## config.mk

```make
export PLATFORM = asap7
export DESIGN_NAME = seq_scan_ctrl
export DESIGN_NICKNAME = d
export VERILOG_FILES = /design/src/rtl/seq_scan_ctrl.sv
export SDC_FILE = /design/constraint.sdc
export NUM_CORES = 1
export LEC_CHECK = 0
export BUFFER_PORTS_ARGS = -buffer_cell BUFx2_ASAP7_75t_R
export CORE_ASPECT_RATIO = 1.2
export CORE_MARGIN = 1.5
export CORE_UTILIZATION = 54
export CORNER = WC
export CTS_CLUSTER_DIAMETER = 8
export CTS_CLUSTER_SIZE = 28
export DETAILED_ROUTE_END_ITERATION = 16
export GPL_TIMING_DRIVEN = 0
export PLACE_DENSITY = 0.78
export SLEW_MARGIN = 10
export SYNTH_ARGS = -nofsm -noshare
export SYNTH_HDL_FRONTEND = slang
export SYNTH_SLANG_ARGS = --single-unit
```

## constraint.sdc

```tcl
# times in ps, capacitances in fF
create_clock -name clk -period 597 [get_ports clk]
set_input_delay 89.55 -clock clk [delete_from_list [all_inputs] [get_ports clk]]
set_output_delay 89.55 -clock clk [all_outputs]
set_load 5 [all_outputs]
```

## src/rtl/seq_scan_ctrl.sv

```systemverilog
// Word-to-serial pattern scanner: accepts words over valid/ready, shifts them MSB-first
// into a history register, and counts overlapping pattern matches. Optional irq: SEQ_SCAN_IRQ_EN.
module seq_scan_ctrl #(
    parameter int WORD_W = 8,
    parameter int PAT_W  = 5,
    parameter int CNT_W  = 16
) (
    input  logic              clk,
    input  logic              rst,
    input  logic              en,
    input  logic              clr,
    input  logic [PAT_W-1:0]  cfg_pattern,
    input  logic [CNT_W-1:0]  cfg_thresh,
    input  logic              irq_ack,
    input  logic              in_valid,
    input  logic [WORD_W-1:0] in_data,
    output logic              in_ready,
    output logic              busy,
    output logic              match_pulse,
    output logic [CNT_W-1:0]  match_cnt,
    output logic              irq
);

    // Handshake: a word transfers on a rising edge where in_valid && in_ready;
    // in_ready depends only on state, never on in_valid.
    localparam logic [1:0] ST_IDLE   = 2'd0;
    localparam logic [1:0] ST_ACCEPT = 2'd1;
    localparam logic [1:0] ST_SHIFT  = 2'd2;

    localparam int FILL_W = $clog2(PAT_W + 1);
    localparam int BC_W   = (WORD_W > 1) ? $clog2(WORD_W) : 1;

    logic [1:0]        state;
    logic [WORD_W-1:0] word_sr;
    logic [BC_W-1:0]   bit_cnt;
    logic [PAT_W-1:0]  pattern;
    logic [PAT_W-1:0]  history;
    logic [PAT_W-1:0]  hist_next;
    logic [FILL_W-1:0] fill;
    logic [FILL_W-1:0] fill_next;
    logic              shifting;
    logic              last_bit;
    logic              match;
    logic              cnt_sat;

    always_comb begin
        shifting  = (state == ST_SHIFT);
        last_bit  = (bit_cnt == BC_W'(WORD_W - 1));
        hist_next = {history[PAT_W-2:0], word_sr[WORD_W-1]};
        fill_next = (fill == FILL_W'(PAT_W)) ? fill : fill + FILL_W'(1);
        // fill_next reaching PAT_W guarantees the history holds only real bits
        match     = shifting && (hist_next == pattern) && (fill_next == FILL_W'(PAT_W));
        cnt_sat   = &match_cnt;
    end

    assign in_ready = (state == ST_ACCEPT);
    assign busy     = (state != ST_IDLE);

    always_ff @(posedge clk) begin
        if (rst) begin
            state   <= ST_IDLE;
            word_sr <= '0;
            bit_cnt <= '0;
            pattern <= '0;
        end else begin
            case (state)
                ST_IDLE: begin
                    if (en) begin
                        state   <= ST_ACCEPT;
                        pattern <= cfg_pattern;
                    end
                end
                ST_ACCEPT: begin
                    if (in_valid) begin
                        word_sr <= in_data;
                        bit_cnt <= '0;
                        state   <= ST_SHIFT;
                    end
                end
                ST_SHIFT: begin
                    word_sr <= word_sr << 1;
                    bit_cnt <= bit_cnt + BC_W'(1);
                    if (last_bit) begin
                        state <= en ? ST_ACCEPT : ST_IDLE;
                    end
                end
                default: state <= ST_IDLE;
            endcase
        end
    end

    // clr wipes match history but leaves the word in flight to keep shifting
    always_ff @(posedge clk) begin
        if (rst || clr) begin
            history     <= '0;
            fill        <= '0;
            match_cnt   <= '0;
            match_pulse <= 1'b0;
        end else begin
            match_pulse <= match;
            if (shifting) begin
                history <= hist_next;
                fill    <= fill_next;
            end
            if (match && !cnt_sat) begin
                match_cnt <= match_cnt + CNT_W'(1);
            end
        end
    end

`ifdef SEQ_SCAN_IRQ_EN
    logic irq_set;

    assign irq_set = match && !cnt_sat && (cfg_thresh != '0) &&
                     ((match_cnt + CNT_W'(1)) == cfg_thresh);

    always_ff @(posedge clk) begin
        if (rst || clr) begin
            irq <= 1'b0;
        end else if (irq_set) begin
            irq <= 1'b1;
        end else if (irq_ack) begin
            irq <= 1'b0;
        end
    end
`else
    logic unused_irq_inputs;

    assign unused_irq_inputs = ^{cfg_thresh, irq_ack};
    assign irq               = 1'b0;
`endif

endmodule

```

# After elaboration in Yosys (flattened, before gate mapping)
# Index checks and enable logic that the tools add are counted.
[classes]
add_sub_neg = 3
n_reduce_logical = 12
eq_ne = 9
mux = 10
[op_table]
columns = ["cell", "count"]
rows = [
  ["$add A16 B1 Y16 const B", 1],
  ["$pmux W8 S2", 1],
  ["$reduce_and A16 Y1", 1],
  ["$eq A3 B3 Y1 const B", 3],
  ["$mux W8", 1],
  ["$add A3 B1 Y3 const B", 2],
  ["$mux W2", 3],
  ["$mux W3", 2],
  ["$pmux W2 S3", 1],
  ["$pmux W3 S2", 1],
  ["$eq A5 B5 Y1", 1],
  ["$ne A2 B2 Y1 const B", 2],
  ["$reduce_and A2 Y1", 2],
  ["$reduce_bool A2 Y1", 2],
  ["$logic_and A1 B1 Y1", 3],
  ["$reduce_and A3 Y1", 1],
  ["$eq A2 B1 Y1 const B", 1],
  ["$eq A2 B2 Y1 const B", 1],
  ["$logic_not A2 Y1", 1],
  ["$ne A2 B1 Y1 const B", 1],
  ["$logic_not A1 Y1", 1],
  ["$logic_or A1 B1 Y1", 1],
  ["$mux W1", 1],
]
[totals]
output_inout_bits = 20
in_bits = 35
word_cells = 42
register_bits = 42

# Logic depth before layout (Yosys ltp)
# Gate-level depths: netlist of the first run.
[logic_depth]
word_depth = 5
depth_mapped = 8
ltp_nobuf = 6

# Worst setup path after synthesis of the first run
# Ideal clock, no wire load.
[synth_path]
path_kind = "reg2reg"
from = "register word_sr[7]"
to = "register match_cnt[3]"
arrival_ps = 424.1
required_time_ps = 570.1
setup_time_ps = 26.9
n_path_buf = 1
path_slack_ps = 146.0
path_stages_with_launch = 8
cell_sequence = "DFFHQNx1 > XNOR2x1 > AND4x1 > AND5x2 > AND4x2 > AO21x1 > OA211x2 > BUFx6f"
[synth_between]
elab_chain_cells = 4
[synth_lines]
columns = ["element", "line", "rtl"]
rows = [
  ["start: declaration", "34", "logic [WORD_W-1:0] word_sr;"],
  ["start signal: assignment", "75", "word_sr <= in_data;"],
  ["start signal: assignment", "81", "word_sr <= word_sr << 1;"],
  ["$eq A5 B5 Y1", "52", "match = shifting && (hist_next == pattern) && (fill_next == FILL_W'(PAT_W));"],
  ["$logic_and A1 B1 Y1 (2 in a row)", "52", ""],
  ["$logic_and A1 B1 Y1", "105", "if (match && !cnt_sat) begin"],
  ["end signal: assignment", "106", "match_cnt <= match_cnt + CNT_W'(1);"],
  ["end: declaration", "20", "output logic [CNT_W-1:0] match_cnt,"],
]
# No other way between the ends.
# A chain may end at the register's enable or synchronous reset.

# Worst setup path after layout of the first run
# Ends and elaborated chain as after synthesis.

==> impl_metrics.ini, run 1 <==
[cells_and_area]
final_layout_size_suffix_gt1_share_pct = 43.3
antenna_cells = 0
final_cell_mix = 57 x BUFx2_ASAP7_75t_R, 42 x DFFHQNx1_ASAP7_75t_R, 38 x INVx1_ASAP7_75t_R
syn_to_final_growth_pct = 16.4
finalNetCount = 311
nFillCells = 319
layout.cells.most_common = BUFx2_ASAP7_75t_R

[floorplan]
chipWidth_um = 9.87
initial_core_utilization_pct = 55.5
row_cnt = 30
chipHeight_um = 11.2
count_of_pins_on_the_block_boundary = 55
core_area_um2 = 55.1
dieArea_um2 = 111

[global_routing]
grt_pass1_vias = 1915
grtUsagem2_pct = 11.4
grt_util_m3_pct = 11.5
globalRoute.totalOverflow = 0
grt_usage_pct = 5.67
grt-busiest-layer = M3
grt_use_m4_pct = 2.13
first_pass_grt_wire_length_um = 827
grt_start_max_net_pins = 14

[detailed_routing]
total_wire_length_after_detailed_routing_um = 481
detail_routed_net_length_per_standard_cell_um = 1.43
first_iter_violations = 58
drc = 0
antenna_violating_nets_post_route = 0
route.vias.total = 1974
via_density_per_instance = 5.86
detail_route.first_pass.iterations = 3

[clock_network]
cts_inserted_buffers = 5
clockBufferDepth = 2
clock_pin_slew_of_the_registers_on_the_worst_case_setup_and_hold_paths_ps = 57
root_buffer = BUFx2_ASAP7_75t_R
insertion_delay_ps = 83
cts_resized = 0
sinks_on_clock_net = 42
postCtsSetupRepairBufs = 0
htree_num_levels = 2
post_cts_hold_buffer_count = 0
cts_tree = built

[critical_path]
required_time_at_the_endpoint_of_the_critical_path_ps = 663
path_max_fanout = 10
endpoint_kind = register
timing_worst_setup_path_type = register to register
critPathLaunchType = register
cp_arrival_ps = 549

[sta]
slew_headroom_pct = 60.6
skew_ps = 9.79
post_route_setup_tns_ps = 0
setup_repair_after_global_routing_missed_its_margin = no
tightestPinTransition_ps = 126
hold_slack_ps = 36.2
finalWorstPathRequiredPeriod_ps = 483
count_of_final_setup_violators = 0
final-hold-violation-count = 0
maxSlewViolCount = 0
final_min_period_over_clock_period_pct = 80.9
timing.fmax_mhz = 2070

[yosys]
yosys-top-cells-area = DFFHQNx1_ASAP7_75t_R 40%, XNOR2x2_ASAP7_75t_R 5.8%, INVx1_ASAP7_75t_R 5.4%, OA211x2_ASAP7_75t_R 5.0%, AOI21x1_ASAP7_75t_R 4.6%
synthDominantAreaCellType = DFFHQNx1_ASAP7_75t_R
mappedNetlistArea_um2 = 30.6
synth.lib_cells_used.distinct = 32
synth.top_cell.area_share_pct = 40.1
mappedNetlistNets = 268
yosys_register_bits = 42
synth_warnings = 1
syn_area_per_cell_um2 = 0.131
synth.yosys.seq_area_share_pct = 40.1
post_synth_inst_count = 233

[placed_design]
place_congestion = 0.511
portBuffers = 36
dp_hpwl_um = 370

[pwr]
power-per-cell-area_nw_per_um2 = 3330
power.ir.vdd_worst_v = 0.00106
cellLeakagePower_nw = 480

[outcome]
status = completed

[flow_run]
max_cap_violations = 0

[min_path]
min-delay-path-class = primary input to register
## worst max-delay path, stage by stage (launching register included)
cell and delay [ps]:
DFFHQNx1_ASAP7_75t_R 113, XNOR2x1_ASAP7_75t_R 47, AND4x1_ASAP7_75t_R 55, AND5x2_ASAP7_75t_R 92, AND4x2_ASAP7_75t_R 66, AO21x1_ASAP7_75t_R 29, OA211x2_ASAP7_75t_R 40, BUFx6f_ASAP7_75t_R 23
## power breakdown
part | internal, mW | switching (mW) | total [mW]
registers | 0.0686 | 0.00210 | 0.0708
logic | 0.00801 | 0.00739 | 0.0158
clock network | 0.0103 | 0.0215 | 0.0318
total | 0.0869 | 0.0310 | 0.118
## cell usage after synthesis, drive strengths merged
| cell | number |
|---|---|
| OR3 | 9 |
| AND4 | 4 |
| OAI21 | 7 |
| OR5 | 1 |
| TIELO | 1 |
| OR2 | 3 |
| INV | 38 |
| DFFHQN | 42 |
| AND2 | 12 |
| OA21 | 5 |
| AO21 | 5 |
| AO32 | 2 |
| OR4 | 4 |
| NAND3 | 1 |
| NAND2 | 15 |
| AOI21 | 12 |
| OA211 | 13 |
| XNOR2 | 12 |
| BUF | 23 |
| AND3 | 10 |
| AND5 | 1 |
| NOR2 | 6 |
| AO221 | 7 |
## per-layer routing
metal | part of all wire [%] | wire, um
M7 | 0 | 0
M6 | 0 | 0
M5 | 5.2 | 25
M4 | 6.0 | 29
M3 | 48 | 233
M2 | 40 | 192
## area by class of cell
class	count	area [um^2]	share of cell area [%]
well taps	60	1.75	4.92
flip-flops and latches	42	12.2	34.4
clock inverters	2	0.146	0.410
clock buffers	6	0.481	1.35
plain buffers	23	2.19	6.15
inverters	38	1.66	4.67
repair buffers	36	2.62	7.38
tie cells	1	0.0437	0.123
multi-input cells	129	14.4	40.6
## logic make-up after synthesis
family / Yosys count / synth area share (%)
AOI/OAI and AO/OA: 51 / 19.4
xor gates and xnor gates: 12 / 6.34
buffers and inverters: 61 / 12.6
DFF: 42 / 40.1
other: 1 / 0.143
and+or+nand+nor: 66 / 21.5
## sequential cells by signal (all words and copies together) (netlist names)
signal / flops
bit_cnt: 3
pattern: 5
word_sr: 8
match_cnt: 16
history: 4
match_pulse: 1
state: 2
fill: 3
## final timing paths
check	start	end	slack (ps)	cells past startpoint
worst max-delay path	word_sr[7]	match_cnt[3]	114	7
worst min-delay path	in_data[0]	word_sr[0]	36	3
worst max register to register	word_sr[7]	match_cnt[3]	114	7
worst min register to register	word_sr[1]	word_sr[1]	76	1
## through the flow
step	area (um^2)	setup slack, ps	total power, mW	instances	util (%)
after global placement	34.9	123	0.0893	329	63.4
after detailed placement	34.9	118	0.0894	329	63.4
final	35.6	114	0.118	337	64.6
after global routing	35.6	96.5	0.122	337	64.6
after CTS	35.6	110	0.119	337	64.6
after floorplan	30.6	146	0.0860	233	-
(Power assumes the default switching activity.)
==> run 2: changes to the inputs <==
clock period = 500 ps   (was 597 ps; I/O delays follow)
==> impl_metrics.ini, run 2 (synthesized netlist as in run 1, its figures left out) <==
[critical_path]
path_buf_inv = 1
register_to_register_setup_slack_ps = 21
endpoint_kind = register
cp_cell_sequence = XNOR2x1 -> AND4x1 -> AND5x2 -> AND4x2 -> AO21x1 -> OA211x2 -> BUFx6f
required_time_at_the_endpoint_of_the_critical_path_ps = 566
worst_path_dominant_cell_family = simple AND/OR/NAND/NOR gates
number_of_logic_stages_on_the_critical_path_including_buffering = 7
cp_arrival_ps = 544
critPathLaunchType = register
timing.reg2reg.worst_path_depth = 7
crit_path_top_delay_cell = DFFHQNx1_ASAP7_75t_R
timing_worst_setup_path_type = register to register
critPathMaxStageDelay_ps = 110
path_max_fanout = 10

[floorplan]
chipWidth_um = 9.87
initial_core_utilization_pct = 55.5
core_area_um2 = 55.1
count_of_pins_on_the_block_boundary = 55
dieArea_um2 = 111
chipHeight_um = 11.2
row_cnt = 30

[pwr]
fin_total_pwr_mw = 0.142
power.ir.vdd_worst_v = 0.00127
power-per-cell-area_nw_per_um2 = 3970
cellLeakagePower_nw = 481

[detailed_routing]
via_density_per_instance = 5.88
detail_route.first_pass.iterations = 2
total_wire_length_after_detailed_routing_um = 487
detail_routed_net_length_per_standard_cell_um = 1.44
antenna_violating_nets_post_route = 0
drc = 0
first_iter_violations = 45
route.vias.total = 1989

[sta]
finalWorstPathRequiredPeriod_ps = 479
maxSlewViolCount = 0
tightestPinTransition_ps = 125
skew_ps = 10.2
slew_headroom_pct = 61.0
setup_repair_after_global_routing_missed_its_margin = no
post_route_setup_tns_ps = 0
count_of_final_setup_violators = 0
final_min_period_over_clock_period_pct = 95.8
timing.fmax_mhz = 2090
final-hold-violation-count = 0

[clock_network]
htree_num_levels = 2
cts_resized = 0
root_buffer = BUFx2_ASAP7_75t_R
clock_pin_slew_of_the_registers_on_the_worst_case_setup_and_hold_paths_ps = 58
cts_tree = built
insertion_delay_ps = 84
sinks_on_clock_net = 42
cts_inserted_buffers = 5
clockBufferDepth = 2

[placed_design]
portBuffers = 36
dp_hpwl_um = 370
place_congestion = 0.511

[min_path]
min-delay-path-class = primary input to register
min_path_cells = 3

[cells_and_area]
final_cell_mix = 58 x BUFx2_ASAP7_75t_R, 42 x DFFHQNx1_ASAP7_75t_R, 38 x INVx1_ASAP7_75t_R
antenna_cells = 0
final_layout_size_suffix_gt1_share_pct = 43.5
syn_to_final_growth_pct = 16.6
registers.top_by_ff_count = match_cnt
largest_register_ff_count = 16
finalNetCount = 312
top_regs = match_cnt (16), word_sr (8), pattern (5)
layout.cells.most_common = BUFx2_ASAP7_75t_R

[global_routing]
grt_usage_pct = 5.67
first_pass_grt_wire_length_um = 827
grt_pass1_vias = 1915
globalRoute.totalOverflow = 0
grt_start_max_net_pins = 14

[outcome]
status = completed

[flow_run]
max_cap_violations = 0
run 2: per-stage QoR:
step	hold WS, ps	instance area, um^2	setup slack, ps	std cells	util (%)
floorplan	74.4	30.6	49.0	233	-
global placement	76.5	34.9	26.1	329	63.4
detailed placement	77.3	34.9	21.4	329	63.4
CTS	19.2	35.6	13.0	337	64.6
global route	13.7	35.6	5.82	338	64.7
finish	20.9	35.6	21.1	338	64.7
run 2: final timing paths:
| path | from | end |
|---|---|---|
| max reg2reg | word_sr[7] | match_cnt[3] |
| min reg2reg | word_sr[1] | word_sr[1] |
| min | in_data[0] | word_sr[0] |
| max | word_sr[7] | match_cnt[3] |
run 2: report_power, final:
group	leakage, nW	internal (mW)	total (mW)	switching, mW
logic	364	0.00970	0.0190	0.00891
registers	109	0.0819	0.0845	0.00247
clock network	8.72	0.0123	0.0381	0.0258
run 2: worst min-delay path, cell delays in order:
cell	delay, ps
BUFx2_ASAP7_75t_R	24
NAND2x1_ASAP7_75t_R	18
AOI21x1_ASAP7_75t_R	15
run 2: cell type report:
| type | instances | area, um^2 |
|---|---|---|
| buffer | 23 | 2.19 |
| clock buffer | 6 | 0.481 |
| clock inverter | 2 | 0.146 |
| fill | 320 | 19.5 |
| inverter | 38 | 1.66 |
| multi-input combinational | 129 | 14.4 |
| sequential | 42 | 12.2 |
| tap | 60 | 1.75 |
| tie | 1 | 0.0437 |
| timing repair buffer | 37 | 2.70 |
run 2: timing repair:
action / 4_1_cts / 5_1_grt
hold buffers: 0 / 0
endpoints found under the setup margin: 0 / 1
setup buffers: 0 / 1
run 2: per-layer routing:
| layer | wire length [um] | global-route usage, % | share of wire, % | vias to the layer above |
|---|---|---|---|---|
| M1 | - | - | - | 845 |
| M2 | 194 | 11.4 | 40 | 1031 |
| M3 | 236 | 11.5 | 48 | 91 |
| M4 | 30 | 2.13 | 6.2 | 22 |
| M5 | 25 | 2.62 | 5.1 | 0 |
| M6 | 0 | 0 | 0 | 0 |
| M7 | 0 | 0 | 0 | - |
==> run 3: changes to the inputs <==
CORE_UTILIZATION = 49   (was 54)
PLACE_DENSITY = 0.74   (was 0.78)
clock period = 390 ps   (was 500 ps; I/O delays follow)
==> impl_metrics.ini, run 3 (synthesized netlist as in run 1, its figures left out) <==
[placed_design]
dpl-instance-area_um2 = 35.0
dp_hpwl_um = 369
portBuffers = 36
post-place-ws_ps = -76.4
place_congestion = 0.532

[sta]
final_min_period_over_clock_period_pct = 111
maxSlewViolCount = 0
skew_ps = 7.75
setup_repair_after_global_routing_missed_its_margin = yes
hold_slack_ps = 6.99
post_route_setup_tns_ps = -473
worst_slack_ps = -44.7
timing.fmax_mhz = 2300
count_of_final_setup_violators = 16
finalWorstPathRequiredPeriod_ps = 435
slew_headroom_pct = 61.4
tightestPinTransition_ps = 124
final-hold-violation-count = 0

[critical_path]
cp_arrival_ps = 519
timing_worst_setup_path_type = register to register
endpoint_kind = register
path_max_fanout = 7
required_time_at_the_endpoint_of_the_critical_path_ps = 474
critPathLaunchType = register

[pwr]
fin_total_pwr_mw = 0.189
power-per-cell-area_nw_per_um2 = 5050
power.ir.vdd_worst_v = 0.00168
cellLeakagePower_nw = 517

[cells_and_area]
final_cell_mix = 78 x BUFx2_ASAP7_75t_R, 42 x DFFHQNx1_ASAP7_75t_R, 38 x INVx1_ASAP7_75t_R
final_design_instance_area_without_fill_um2 = 37.3
antenna_cells = 0
top_regs = match_cnt (16), word_sr (8), pattern (5)
syn_to_final_growth_pct = 22.1
final_layout_size_suffix_gt1_share_pct = 47.3
largest_register_ff_count = 16
layout.cells.most_common = BUFx2_ASAP7_75t_R
nFillCells = 356
registers.top_by_ff_count = match_cnt
finalNetCount = 332

[floorplan]
row_cnt = 31
chipWidth_um = 10.2
core_area_um2 = 60.1
dieArea_um2 = 119
count_of_pins_on_the_block_boundary = 55
chipHeight_um = 11.7
initial_core_utilization_pct = 50.9

[flow_run]
max_cap_violations = 0

[clock_network]
cts_inserted_buffers = 5
root_buffer = BUFx2_ASAP7_75t_R
clockBufferDepth = 2
clock_pin_slew_of_the_registers_on_the_worst_case_setup_and_hold_paths_ps = 59
insertion_delay_ps = 81
cts_tree = built
sinks_on_clock_net = 42
htree_num_levels = 2

[detailed_routing]
detail_route.first_pass.iterations = 4
total_wire_length_after_detailed_routing_um = 510
antenna_violating_nets_post_route = 0
wl_m2_um = 195
detail_routed_net_length_per_standard_cell_um = 1.42
drc = 0
dr_wl_m3_um = 260
via_density_per_instance = 5.63
m4_layer_wire_length_in_the_routed_design_um = 36
first_iter_violations = 53
route.vias.total = 2027

[global_routing]
grt_usage_pct = 5.45
grt_util_m3_pct = 11.6
grt_pass1_vias = 2036
globalRoute.totalOverflow = 0
first_pass_grt_wire_length_um = 838
grt_use_m4_pct = 2.45
grtUsagem2_pct = 10.6
grt_start_max_net_pins = 13
grt-busiest-layer = M3

[min_path]
min-delay-path-class = primary input to register

[outcome]
failed_checks = setup timing
status = complete, but fails checks
run 3: critical path, stage by stage, from the launching register on:
cell and delay, ps:
DFFHQNx1_ASAP7_75t_R 97, XNOR2x2_ASAP7_75t_R 49, AND4x1_ASAP7_75t_R 48, AND5x2_ASAP7_75t_R 71
BUFx6f_ASAP7_75t_R 35, NAND2x2_ASAP7_75t_R 21, OR5x2_ASAP7_75t_R 83, AND3x2_ASAP7_75t_R 31
run 3: path summary, 6_finish.rpt:
path              startpoint       endpoint  slack, ps  depth (start not counted)
hold / removal    in_data[0]     word_sr[0]          7                          3
hold reg to reg   word_sr[6]     word_sr[6]         76                          1
setup / recovery  history[3]  match_cnt[14]        -45                          7
setup reg to reg  history[3]  match_cnt[14]        -45                          7
run 3: timing repair:
item / 4_1_cts / 5_1_grt
pin swaps: 14 / 16
setup buffers: 21 / 6
setup endpoints to repair: 20 / 16
hold buffers: 0 / 0
gates resized for setup: 4 / 8
run 3: stage by stage:
stage / util [%] / cells
after floorplan: - / 233
after global placement: 58.2 / 331
after detailed placement: 58.2 / 331
after CTS: 61.8 / 358
after global routing: 62.1 / 360
final: 62.1 / 360
run 3: metal layers:
layer	vias up	part of all wire, %
M1	885	-
M2	1040	38
M3	84	51
M4	18	7.1
M5	0	3.5
M6	0	0
M7	-	0
run 3: final cells by class:
cell class	instances	area, um^2	area share [%]
well taps	62	1.81	4.84
flip-flops and latches	42	12.2	32.8
inverters	38	1.66	4.45
multi-input cells	129	14.4	38.7
tie cells	1	0.0437	0.117
clock buffers	8	0.758	2.03
repair buffers	63	5.04	13.5
plain buffers	17	1.34	3.59
run 3: power breakdown:
| group | leakage [nW] | internal, mW | total, mW | switching, mW |
|---|---|---|---|---|
| Combinational | 396 | 0.0129 | 0.0252 | 0.0119 |
| Sequential | 109 | 0.105 | 0.108 | 0.00288 |
| Clock | 11.8 | 0.0242 | 0.0555 | 0.0313 |
| Total | 517 | 0.142 | 0.189 | 0.0460 |
